[src/rtl/cpu_pkg.sv]
// Shared types and constants for the cpu core.
package cpu_pkg;

    typedef logic [31:0] word_t;

    localparam word_t RESET_VECTOR = 32'h0000_0000;
    localparam word_t NOP_INSTR    = 32'h0000_0000;

    typedef struct packed {
        word_t instr;
        word_t pc;
    } fetch_entry_t;

endpackage

[src/rtl/fetch_queue.sv]
// Small synchronous FIFO of fetched {instr, pc} entries; flush beats push/pop.
module fetch_queue
    import cpu_pkg::*;
#(
    parameter int unsigned QUEUE_DEPTH = 2,
    localparam int unsigned PtrW = $clog2(QUEUE_DEPTH),
    localparam int unsigned CntW = PtrW + 1
) (
    input  logic            i_clock,
    input  logic            i_reset,
    input  logic            i_push,
    input  fetch_entry_t    i_data,
    input  logic            i_pop,
    input  logic            i_flush,
    output logic [CntW-1:0] o_count,
    output fetch_entry_t    o_head
);

    fetch_entry_t    r_mem [QUEUE_DEPTH];
    logic [PtrW-1:0] r_wptr;
    logic [PtrW-1:0] r_rptr;
    logic [CntW-1:0] r_count;
    logic            w_do_push;
    logic            w_do_pop;

    assign w_do_push = i_push && !i_flush && !i_reset;
    assign w_do_pop  = i_pop && !i_flush && !i_reset;

    always_ff @(posedge i_clock) begin
        if (w_do_push) begin
            r_mem[r_wptr] <= i_data;
        end
    end

    always_ff @(posedge i_clock) begin
        if (i_reset || i_flush) begin
            r_wptr  <= '0;
            r_rptr  <= '0;
            r_count <= '0;
        end else begin
            if (w_do_push) begin
                r_wptr <= r_wptr + 1'b1;
            end
            if (w_do_pop) begin
                r_rptr <= r_rptr + 1'b1;
            end
            case ({w_do_push, w_do_pop})
                2'b10:   r_count <= r_count + 1'b1;
                2'b01:   r_count <= r_count - 1'b1;
                default: r_count <= r_count;
            endcase
        end
    end

    assign o_count = r_count;
    assign o_head  = r_mem[r_rptr];

endmodule

[src/rtl/fetch_unit.sv]
// Instruction-fetch front end: owns the PC, issues imem reads, queues words for decode.
module fetch_unit
    import cpu_pkg::*;
#(
    parameter word_t       RESET_PC    = RESET_VECTOR,
    parameter int unsigned QUEUE_DEPTH = 2
) (
    input  logic        clock,
    input  logic        reset,
    output logic        imem_req,
    output logic [31:0] imem_addr,
    input  logic [31:0] imem_rdata,
    input  logic        redirect_valid,
    input  logic [31:0] redirect_pc,
    output logic        instr_valid,
    input  logic        instr_ready,
    output logic [31:0] instr_out,
    output logic [31:0] pc_out,
    output logic [31:0] pc_plus4_out
);

    localparam int unsigned CntW = $clog2(QUEUE_DEPTH) + 1;
    localparam int unsigned OccW = CntW + 1;

    word_t           r_fetch_pc;
    word_t           r_inflight_pc;
    logic            r_inflight;
    word_t           w_fetch_pc_next;
    logic [CntW-1:0] w_count;
    logic [OccW-1:0] w_occ;
    logic            w_pop;
    logic            w_push;
    fetch_entry_t    w_push_entry;
    fetch_entry_t    w_head;
    logic            w_unused_redirect_lsb;

    assign w_unused_redirect_lsb = ^redirect_pc[1:0];

    assign instr_valid = !reset && !redirect_valid && (w_count != '0);
    assign w_pop       = instr_valid && instr_ready;

    // Occupancy once this cycle's pop and the inflight response have landed.
    assign w_occ = OccW'(w_count) + OccW'(r_inflight) - OccW'(w_pop);

    assign imem_req  = !reset && !redirect_valid && (w_occ < OccW'(QUEUE_DEPTH));
    assign imem_addr = reset ? RESET_PC : r_fetch_pc;

    assign w_push       = r_inflight && !redirect_valid && !reset;
    assign w_push_entry = '{instr: imem_rdata, pc: r_inflight_pc};

    always_comb begin
        w_fetch_pc_next = r_fetch_pc;
        if (reset) begin
            w_fetch_pc_next = RESET_PC;
        end else if (redirect_valid) begin
            w_fetch_pc_next = {redirect_pc[31:2], 2'b00};
        end else if (imem_req) begin
            w_fetch_pc_next = r_fetch_pc + 32'd4;
        end
    end

    always_ff @(posedge clock) begin
        r_fetch_pc <= w_fetch_pc_next;
        r_inflight <= imem_req;
        if (imem_req) begin
            r_inflight_pc <= r_fetch_pc;
        end
    end

    fetch_queue #(
        .QUEUE_DEPTH(QUEUE_DEPTH)
    ) u_fetch_queue (
        .i_clock (clock),
        .i_reset (reset),
        .i_push  (w_push),
        .i_data  (w_push_entry),
        .i_pop   (w_pop),
        .i_flush (redirect_valid),
        .o_count (w_count),
        .o_head  (w_head)
    );

    always_comb begin
        instr_out    = reset ? NOP_INSTR : w_head.instr;
        pc_out       = reset ? 32'h0000_0000 : w_head.pc;
        pc_plus4_out = pc_out + 32'd4;
    end

endmodule

[config.mk]
export PLATFORM = asap7
export DESIGN_NAME = fetch_unit
export DESIGN_NICKNAME = d
export VERILOG_FILES = /design/src/rtl/cpu_pkg.sv /design/src/rtl/fetch_queue.sv /design/src/rtl/fetch_unit.sv
export SDC_FILE = /design/constraint.sdc
export NUM_CORES = 1
export LEC_CHECK = 0
export ABC_AREA = 1
export BUFFER_PORTS_ARGS = -buffer_cell BUFx2_ASAP7_75t_R
export CORE_ASPECT_RATIO = 0.5
export CORE_MARGIN = 1.5
export CORE_UTILIZATION = 40
export CORNER = TC
export DETAILED_ROUTE_END_ITERATION = 6
export GPL_TIMING_DRIVEN = 0
export HOLD_SLACK_MARGIN = 2.0
export PLACE_DENSITY = 0.65
export SETUP_SLACK_MARGIN = 30.0
export SLEW_MARGIN = 0
export SYNTH_ARGS = -nofsm -noshare
export SYNTH_HDL_FRONTEND = slang
export SYNTH_HIERARCHICAL = 1
export SYNTH_MINIMUM_KEEP_SIZE = 0
export SYNTH_SLANG_ARGS = --single-unit
[constraint.sdc]
# times in ps, capacitances in fF
create_clock -name clock -period 420 [get_ports clock]
set_clock_uncertainty 15 [all_clocks]
set_input_delay 84 -clock clock [delete_from_list [all_inputs] [get_ports clock]]
set_output_delay 84 -clock clock [all_outputs]
set_load 2 [all_outputs]
==> results of run 1 <==
[state kept, by name, summed over array words and instances (netlist names), named ones only]
| signal | cells |
|---|---|
| u_fetch_queue/r_mem | 128 |
| r_fetch_pc | 30 |
| r_inflight_pc | 30 |
| u_fetch_queue/o_count | 2 |
| r_inflight | 1 |
| u_fetch_queue/r_rptr | 1 |
| u_fetch_queue/r_wptr | 1 |
[cells by family after synthesis]
group           after synthesis  share of synthesized area
simple gates                476                     0.2664
compound gates              373                     0.2353
buf+inv                     317                     0.1169
flops                       194                     0.3381
xor+xnor                     45                    0.04313
other cells                   1                  0.0002614
[area by class of cell]
cell class	instances	area, um^2
Clock buffer	22	6.299
Fill cell	2221	211.2
Buffer	96	11.31
Clock inverter	10	1.691
Multi-Input combinational cell	894	92.89
Inverter	221	9.871
Sequential cell	194	56.57
Tap cell	133	3.878
Timing Repair Buffer	227	19.49
Tie cell	4	0.1750
[layer usage]
metal,track usage,wire length [um],up-vias
M1,-,-,4878
M2,0.1725,1445,6304
M3,0.1854,2013,483
M4,0.01776,190,220
M5,0.03309,237,0
M6,0,0,0
M7,0,0,-
[path summary, 6_finish.rpt]
check / startpoint / to / slack [ps]
max: flop / pc_plus4_out[31] / -85
min: redirect_pc[6] / r_fetch_pc[6] / 9
max reg2reg: r_fetch_pc[2] / r_fetch_pc[24] / 75
min reg2reg: r_inflight_pc[16] / u_fetch_queue/r_mem[1][16] / 49
[through the flow]
step / setup WS (ps) / setup TNS (ps) / utilization / cell area (um^2)
6_report: -84.53 / -3647 / 0.4891 / 202.2
4_1_cts: -88.35 / -3609 / 0.4853 / 200.6
5_1_grt: -99.09 / -4473 / 0.4891 / 202.2
3_5_place_dp: -57.16 / -1240 / 0.4501 / 186.1
3_3_place_gp: -55.90 / -1171 / 0.4501 / 186.1
2_1_floorplan: 19.48 / 0 / - / 168.1
[where the power goes]
group,leakage [nW],internal [mW],switching [mW]
logic,159,0.143,0.176
clock network,11.2,0.332,0.241
registers,42.8,0.622,0.0179
total,213,1.10,0.435
[synth_stat cells (2+ instances only)]
cell      number  area [um^2]
BUFx3         12        1.050
INVx1        218        9.535
OAI21x1      157        18.31
BUFx2         57        4.155
NAND2x1      109        9.535
NOR3x1         7        1.123
AND3x1        33        2.887
NAND3x1        9        1.443
XNOR2x2       18        2.887
NAND2x2       24        3.499
AOI22x1       13        1.895
XOR2x2        27        4.330
NOR2x1       192        16.80
AND2x2        79        6.911
AND4x1        17        1.735
BUFx6f        14        2.041
NOR2x2         2       0.2916
AOI21x1       42        4.899
OA21x2         2       0.2041
OR3x1          3       0.2624
INVx3          2       0.1458
BUFx12f        7        1.837
AO21x1       158        13.82
BUFx4f         5       0.5832
DFFHQNx1     194        56.57
[what timing repair did]
item | 4_1_cts | 5_1_grt
cloned | 1 | 1
endpoints found under the setup margin | 92 | 99
resized for setup | 111 | 25
pin swaps | 12 | 3
setup buffers | 28 | 4
[worst min-delay path: stages]
cell,delay (ps)
BUFx2,16
AOI22x1,11
OAI21x1,8
==> summary.md, run 1 <==
| Metric | Value |
|---|---|
| Drt initial violations | around 180 |
| Endpoint arrival time on the critical path | 406 ps |
| Max-Cap Viols | 0 |
| Share of synthesized flip-flops with an asynchronous set or reset | 0 |
| Slew at the pin closest to its max-slew limit | 112.8 ps |
| Number of port buffers | 193 |
| Longest Clk Path Bufs | 2 |
| Largest stage delay on the critical path | ~57 ps |
| TritonCTS clock tree | done |
| Die height | 17.46 um |
| Net count of the finished layout | 1723 |
| Via count of the routed design | approximately 12000 |
| Initial cell density of the core | 0.4047 |
| Clock tree root driver cell | BUFx8 |
| Number of CTS-inserted buffers | 17 |
| Worst hold slack | 9.363 ps |
| CTS H-tree lvls | 4 |
| Number of hold buffers added after CTS | 0 |
| Maximum net fanout on the critical path | 9 |
| Global-route wire length before repair | 5.958 mm |
| Worst-case vdd ir drop | 4217 uV |
| Min-Delay Path Class | in -> reg |
| Leakage component of the power | 213.4 nW |
| Via count normalized by instance count | 6.599 |
| Number of cells produced by synthesis | 1406 |
| Fraction of layout cells with a size suffix above 1 | 0.3261 |
| Leading cell types in the layout, fill and taps excluded | INVx1, BUFx2, DFFHQNx1, NOR2x1, OAI21x1 |
| Die Area | 557.5 um^2 |
| Achievable frequency | between 1.5 and 2 GHz |
| # rows | 53 |
| FF+latch count, synth | 194 |
| Worst-case setup margin in the final layout | -84.53 ps |
| Overflow left after global routing | 0 |
| Antenna Nets Post-Route | 0 |
| Number of I/O pins | 198 |
| 1st-pass router iterations | 4 |
| Average size of a mapped cell | 0.1190 um^2 |
| Routability Congestion | 0.6057 |
| Kind of critical path | reg -> out |
| Cells on Worst Hold Path | 3 |
| Warning count from the yosys run | 33 |
| Count of different cell masters after synthesis | 30 |
| Final-report hold violation count | 0 |
| Power per unit of standard cell area | 7577 nW/um^2 |
| Filler-free cell count of the finished design | 1801 |
| HPWL after detailed placement | 3.042 mm |
| Power consumption | 1.532 mW |
| Width of the die | 31.92 um |
| CP delay by family, top | simple AND/OR/NAND/NOR gates |
| Pin count of the biggest net entering global routing | 18 |
| WP data required | between 300 and 400 ps |
| Period Utilization, post-route | 1.201 |
| WL final | 3.887 mm |
| Setup repair after global routing missed its margin | true |
| Combined buffer and inverter count along the critical path | 5 |
| Clock latency on the worst-skew pair | 80 ps |
| DRC violation count after routing | 0 |
| Violated checks | negative setup slack |
| Final setup violating endpoints | 60 |
| Commonest non-fill, non-tap cell in the layout | INVx1 |
| Cells traversed along the worst timing path | BUFx6f > BUFx12f > NOR2x2 > AO21x1 > INVx2 > NOR2x2 > AND3x4 > AND3x4 > INVx2 > NOR2x1 > NAND2x1 > XNOR2x2 > BUFx6f |
| Critical path endpoint category | primary output |
| Number of cells traversed by the worst register-to-register path | 8 |
| GRT Resource Usage Total | 0.08448 |
| Critical Path Stages | 13 |
| Avg WL per Cell | 2.158 um |
| Startpoint type of the worst setup path | flop |
| Most instantiated flip-flop cell in the synthesis netlist | DFFHQNx1 |
| Layout overhead on the synthesized area | 20.83% |
| Slowest-stage cell, CP | DFFHQNx1 |
| Share of synthesized area occupied by flip-flops and latches | 0.3381 |
| Placeable core area | 413.4 um^2 |
| Clock sink count | 194 |
| Number of global-route vias before repair | 11400 |
| Instance count after placement with tap cells included | 1735 |
| Clock period minus final worst setup slack | between 500 and 600 ps |
| Relative max-transition margin | 0.6476 |
| Clock slew at the register clock pins of the worst setup and hold paths | 15 ps |
| Synthesized area | 167.3 um^2 |
| Outcome | finished, violations left |
| Final max-slew violation count | 0 |
| Antenna diode count | 0 |
Power figures use the tool's default switching activity.
==> run 2: changes to the inputs <==
- BUFFER_PORTS_ARGS: -buffer_cell BUFx2_ASAP7_75t_R -> -buffer_cell BUFx3_ASAP7_75t_R
- CTS_CLUSTER_SIZE: unset -> 12
==> run 2 against run 1 <==
The run still ends with negative setup slack unresolved. Clock-buffer cell count unchanged. Sequential cell count unchanged. Die area unchanged. Design area up 7.2%. Power up 4.5%. Highest routed layer unchanged. Global-route usage up 0.27 points. Largest power group unchanged. Routed wire length up 3.3%. Sequential share of layout area down 1.9 points. Fmax down 0.70%. Largest cell class unchanged. Sequential power about the same. Clock power up 5.4%. Via count up 1.6%.
==> summary.md, run 2 (synthesized netlist as in run 1, its figures left out) <==
| Metric | Value |
|---|---|
| Worst R2R Setup Slack | ~74 ps |
| Final setup violating endpoints | 43 |
| WP data required | 321 ps |
| Maximum net fanout on the critical path | 7 |
| Pin count of the biggest net entering global routing | 18 |
| Relative max-transition margin | 0.6510 |
| Antenna diode count | 0 |
| Power per unit of standard cell area | roughly 7400 nW/um^2 |
| Achievable frequency | 1.968 GHz |
| Uppermost layer routed | M5 |
| Die height | around 17 um |
| Drt initial violations | around 130 |
| Startpoint type of the worst setup path | flop |
| Number of global-route vias before repair | ~12000 |
| Register with the most flip-flops | u_fetch_queue/r_mem |
| Period Utilization, post-route | 1.210 |
| Longest Clk Path Bufs | 2 |
| TritonCTS clock tree | done |
| Commonest non-fill, non-tap cell in the layout | INVx1 |
| Critical path endpoint category | primary output |
| CP delay by family, top | buffers and inverters |
| GRT Resource Usage Total | 0.08718 |
| Die Area | 557.5 um^2 |
| CTS H-tree lvls | 4 |
| Avg WL per Cell | between 2 and 2.5 um |
| Total routed wire length on the M2 layer | 1.491 mm |
| Setup repair after global routing missed its margin | true |
| Combined buffer and inverter count along the critical path | 6 |
| Fraction of layout cells with a size suffix above 1 | 0.3680 |
| Endpoint arrival time on the critical path | 409 ps |
| Slowest-stage cell, CP | DFFHQNx1 |
| Outcome | finished, violations left |
| M3 wire len | 2.118 mm |
| HPWL after detailed placement | 3.054 mm |
| Antenna Nets Post-Route | 0 |
| Width of the die | 31.92 um |
| 1st-pass router iterations | 6 |
| Violated checks | negative setup slack |
| WL final | 4.016 mm |
| Leading cell types in the layout, fill and taps excluded | INVx1, DFFHQNx1, BUFx3, NOR2x1, OAI21x1 |
| Overflow left after global routing | 0 |
| Max reg flops | about 130 |
| Final-report hold violation count | 0 |
| Initial cell density of the core | 0.4047 |
| Global-route wire length before repair | between 6 and 7 mm |
| M4 routed WL | 192 um |
| Number of I/O pins | 198 |
| Via count of the routed design | 12080 |
| Slew at the pin closest to its max-slew limit | ~110 ps |
| Clock latency on the worst-skew pair | roughly 83 ps |
| Worst-case setup margin in the final layout | -88.08 ps |
| Final max-slew violation count | 0 |
| Clock tree root driver cell | BUFx8 |
| Kind of critical path | reg -> out |
| Cells traversed along the worst timing path | BUFx6f > BUFx12f > NOR2x2 > AO21x1 > BUFx3 > AND3x4 > AND3x4 > INVx2 > NOR2x1 > BUFx3 > XOR2x2 > BUFx6f |
| Worst-case vdd ir drop | just over 4000 uV |
| Layout overhead on the synthesized area | 29.55% |
| Max-Cap Viols | 0 |
| Clock sink count | 194 |
| Clock period minus final worst setup slack | a little over 500 ps |
| Net count of the finished layout | 1768 |
| Fin util | 0.5243 |
| Clock slew at the register clock pins of the worst setup and hold paths | roughly 16 ps |
| Leakage component of the power | 252.1 nW |
| # rows | 53 |
| Largest registers ranked by flip-flop count | u_fetch_queue/r_mem: 128 flops, r_fetch_pc: 30 flops, r_inflight_pc: 30 flops |
| Largest stage delay on the critical path | 59 ps |
| Number of port buffers | slightly below 200 |
| Number of CTS-inserted buffers | 17 |
| DRC violation count after routing | 0 |
| Min-Delay Path Class | in -> reg |
| Worst hold slack | 5.199 ps |
| Placeable core area | between 400 and 500 um^2 |
| Via count normalized by instance count | 6.547 |
| Routability Congestion | 0.5966 |
-- run 2: cell count changes in the layout (fill, tap and decap cells not counted), sizes merged --
cell | before | now
CKINVDC | 3 | 2
BUF | 345 | 390
-- run 2: final cells by class --
class	instances	area, um^2
Fill cell	2187	196.7
Inverter	221	9.929
Tap cell	133	3.878
Buffer	96	12.22
Tie cell	4	0.1750
Clock buffer	22	6.853
Sequential cell	194	56.57
Multi-Input combinational cell	894	95.73
Timing Repair Buffer	272	30.03
Clock inverter	9	1.371
-- run 2: stage by stage --
step                setup WS (ps)  total power [mW]  instances  setup TNS, ps  cell area, um^2
CTS                        -88.68             1.597       1821          -2151            210.8
detailed placement         -49.71            0.9784       1735         -881.0            188.9
floorplan                   19.48            0.8960       1409              0            168.1
finish                     -88.08             1.600       1845          -2288            216.8
global placement           -49.17            0.9771       1735         -828.3            188.9
global route               -99.68             1.642       1845          -2851            216.8
-- run 2: worst register-to-register path, stage delays in order (launching register included) --
cell      delay (ps)
DFFHQNx1          75
NOR2x1            39
NAND2x2           41
NOR2x1            28
NAND2x1           40
NOR2x1            42
AND2x2            33
OAI21x1           14
AOI21x1           12
-- run 2: path summary, 6_finish.rpt --
| path | from | to | cells after the start |
|---|---|---|---|
| max reg2reg | r_fetch_pc[2] | r_fetch_pc[24] | 8 |
| min | redirect_pc[5] | r_fetch_pc[5] | 3 |
| max | flop | pc_plus4_out[15] | 12 |
| min reg2reg | r_inflight_pc[21] | u_fetch_queue/r_mem[0][21] | 3 |
-- run 2: layer usage --
metal  global-route usage  vias up
M7                      0        -
M6                      0        0
M5                0.03018        0
M4                0.01810      209
M3                 0.1951      525
M2                 0.1773     6378
M1                      -     4967
-- run 2: repair_timing --
action                     4_1_cts  5_1_grt
hold endpoints to repair         0        8
gates cloned                     6        0
setup buffers                   49       16
pin swaps                       41       23
setup endpoints to repair       92       97
resized for setup              189       87
hold buffers                     0        8
-- run 2: power by group --
group	internal, mW	switching (mW)	total [mW]	leakage [nW]
sequential	0.622	0.0180	0.640	42.8
combinational	0.173	0.183	0.356	197
clock	0.363	0.242	0.604	12.1
total	1.16	0.443	1.60	252
==> run 3: changes to the inputs <==
- ABC_AREA: 1 -> 0
- PLACE_DENSITY: 0.65 -> 0.64
- clock period: 420 -> 620 ps (I/O delays scaled with it)
==> run 3 against run 2 <==
The run now ends clean. Clock-buffer cell count increased by 2. Largest cell class unchanged. Register-to-register slack better by 160 ps. Critical path depth unchanged. Non-clock buffer count is 49 lower. Via count fell by 8.5%. Sequential cell count is the same.
==> summary.md, run 3 <==
| Metric | Value |
|---|---|
| Top cell types by occurrence after synthesis | DFFHQNx1, NOR2x1, AO21x1 |
| Clock group share of total power | 0.312 |
| Clock tree root driver cell | BUFx8 |
| Initial cell density of the core | 0.4106 |
| CTS H-tree lvls | 4 |
| Slew at the pin closest to its max-slew limit | 71.80 ps |
| Width of the die | 30.14 um |
| Part of the total power dissipated in sequential elements | 0.386 |
| Clock slew at the register clock pins of the worst setup and hold paths | 14 ps |
| Clock sink count | 194 |
| Routability Congestion | 0.5566 |
| Commonest non-fill, non-tap cell in the layout | BUFx3 |
| Filler Cell Count | 1805 |
| Worst-case vdd ir drop | between 3000 and 4000 uV |
| Leakage component of the power | 182.5 nW |
| Min-Delay Path Class | reg -> reg |
| Kind of critical path | reg -> out |
| Count of different cell masters after synthesis | 35 |
| Leading cell types in the layout, fill and taps excluded | BUFx3, DFFHQNx1, NOR2x1, AO21x1, INVx1 |
| FF+latch count, synth | 194 |
| Antenna diode count | 0 |
| NetSw | 0.3792 mW |
| Most instantiated flip-flop cell in the synthesis netlist | DFFHQNx1 |
| Max reg flops | 128 |
| Share of synthesized area occupied by flip-flops and latches | 0.3841 |
| Number of I/O pins | 198 |
| Clock period minus final worst setup slack | 599.3 ps |
| Outcome | complete, no violations |
| Switching share of total power | 0.2810 |
| Overflow left after global routing | 0 |
| Power per unit of standard cell area | around 7300 nW/um^2 |
| Final setup violating endpoints | 0 |
| Via count normalized by instance count | 6.952 |
| Warning count from the yosys run | 33 |
| GRT Resource Usage Total | 0.08908 |
| TritonCTS clock tree | done |
| Period Utilization, post-route | 0.9665 |
| Share of synthesized flip-flops with an asynchronous set or reset | 0 |
| Total routed wire length on the M2 layer | 1.386 mm |
| Die height | between 15 and 20 um |
| Setup repair after global routing missed its margin | true |
| Via count of the routed design | 11050 |
| Achievable frequency | 1.669 GHz |
| Antenna Nets Post-Route | 0 |
| Placeable core area | 358.6 um^2 |
| Internal Dissipation | 0.9701 mW |
| Avg WL per Cell | 2.328 um |
| # rows | 49 |
| Filler-free cell count of the finished design | roughly 1600 |
| WL final | 3.701 mm |
| Global-route wire length before repair | 5.643 mm |
| Fraction of layout cells with a size suffix above 1 | 0.4145 |
| Area share of the largest cell type after synthesis | 0.3841 |
| Number of CTS-inserted buffers | 17 |
| Largest area contributor in the netlist | DFFHQNx1 |
| Setup TNS after final layout | 0 ps |
| Gate power share | 0.302 |
| Relative max-transition margin | 0.7756 |
| Leading post-synthesis cells by cell area | DFFHQNx1, NOR2x1, AO21x1 |
| Average size of a mapped cell | 0.1230 um^2 |
| Die Area | 499.3 um^2 |
| Layout overhead on the synthesized area | 24.88% |
| Clock latency on the worst-skew pair | 81 ps |
| Final max-slew violation count | 0 |
| M4 routed WL | 268 um |
| Pin count of the biggest net entering global routing | 18 |
| WP data required | 481 ps |
| Longest Clk Path Bufs | 2 |
| Final-report hold violation count | 0 |
| Drt initial violations | ~190 |
| Endpoint arrival time on the critical path | 460 ps |
| Number of global-route vias before repair | roughly 10000 |
| Critical path endpoint category | primary output |
| Synthesized area | 147.3 um^2 |
| Largest registers ranked by flip-flop count | u_fetch_queue/r_mem: 128 flops, r_fetch_pc: 30 flops, r_inflight_pc: 30 flops |
| DRC violation count after routing | 0 |
| Maximum net fanout on the critical path | 6 |
| HPWL after detailed placement | 2.789 mm |
| Number of cells produced by synthesis | 1197 |
| Register with the most flip-flops | u_fetch_queue/r_mem |
| Max-Cap Viols | 0 |
| 1st-pass router iterations | 3 |
| Net count of the finished layout | between 1500 and 2000 |
| Most frequent cell after synthesis | DFFHQNx1 |
| M3 wire len | 1.852 mm |
| Instance count after placement with tap cells included | 1518 |
| Number of port buffers | between 150 and 200 |
| Startpoint type of the worst setup path | flop |
## run 3: cell types whose count changed after synthesis, moves of 11 or more
cell	delta
AO32x1	+13
AOI21x1	-29
AOI22x1	-13
BUFx6f	-11
INVx1	-91
NAND2x2	-24
NOR2x1	-18
OA21x2	+102
OAI21x1	-154
OR3x1	+16
## run 3: path summary, 6_finish.rpt
path	startpoint	endpoint	slack, ps	cells after the start
worst min-delay path	r_inflight_pc[3]	r_inflight_pc[3]	39	1
worst min register to register	r_inflight_pc[3]	r_inflight_pc[3]	39	1
worst max-delay path	flop	pc_plus4_out[21]	21	12
worst max register to register	r_fetch_pc[2]	r_fetch_pc[29]	232	7
## run 3: cells by family after synthesis
group,count (synthesis),share of synthesized area
simple gates,451,0.2748
compound gates,303,0.2023
buf+inv,214,0.1015
flops,194,0.3841
xor+xnor,34,0.03703
other cells,1,0.0002970
## run 3: final cells by class
class	instances	area, um^2	area share
inverters	128	5.613	0.03052
clock inverters	8	1.254	0.006818
well taps	123	3.587	0.01950
multi-input cells	788	77.83	0.4232
tie cells	6	0.2624	0.001427
flip-flops and latches	194	56.57	0.3076
clock buffers	24	7.305	0.03972
plain buffers	86	9.914	0.05391
repair buffers	233	21.58	0.1173
## run 3: timing repair
action,4_1_cts,5_1_grt
pin swaps,28,7
hold buffers,0,0
endpoints found under the setup margin,23,19
gates resized for setup,53,5
setup buffers,32,6
gates cloned,2,0
endpoints found under the hold margin,0,0
## run 3: metrics by stage
step           worst slack (ps)  instance area [um^2]  hold WS [ps]  power (mW)    util
2_1_floorplan             67.21                 147.5         36.39      0.8136       -
4_1_cts                   22.63                 183.1         39.28       1.349  0.5105
3_5_place_dp              9.993                 168.0         39.27      0.9172  0.4683
6_report                  20.75                 183.9         38.96       1.349  0.5128
3_3_place_gp              12.19                 168.0         38.44      0.9132  0.4683
5_1_grt                   8.639                 183.9         41.74       1.384  0.5128
## run 3: layer usage
| layer | vias up | share of wire | track usage |
|---|---|---|---|
| M1 | 4377 | - | - |
| M2 | 5790 | 0.37 | 0.1903 |
| M3 | 683 | 0.50 | 0.1865 |
| M4 | 203 | 0.072 | 0.02309 |
| M5 | 0 | 0.052 | 0.03158 |
| M6 | 0 | 0 | 0 |
| M7 | - | 0 | 0 |
## run 3: power by group through the flow
stage,Clock [mW],Sequential (mW),Combinational [mW]
after CTS,0.423,0.521,0.406
after global placement,0,0.530,0.383
final,0.421,0.521,0.408
after global routing,0.435,0.524,0.426
after floorplan,0,0.526,0.288
after detailed placement,0,0.531,0.386
## run 3: critical path: stages, from the launching register on
cell      delay (ps)
DFFHQNx1          62
BUFx6f            31
BUFx12f           21
NAND2x2            8
OA21x2            26
AND3x1            26
AND4x1            35
AND4x2            42
BUFx3             22
AND3x4            28
AND3x1            27
XOR2x2            29
BUFx6f            18
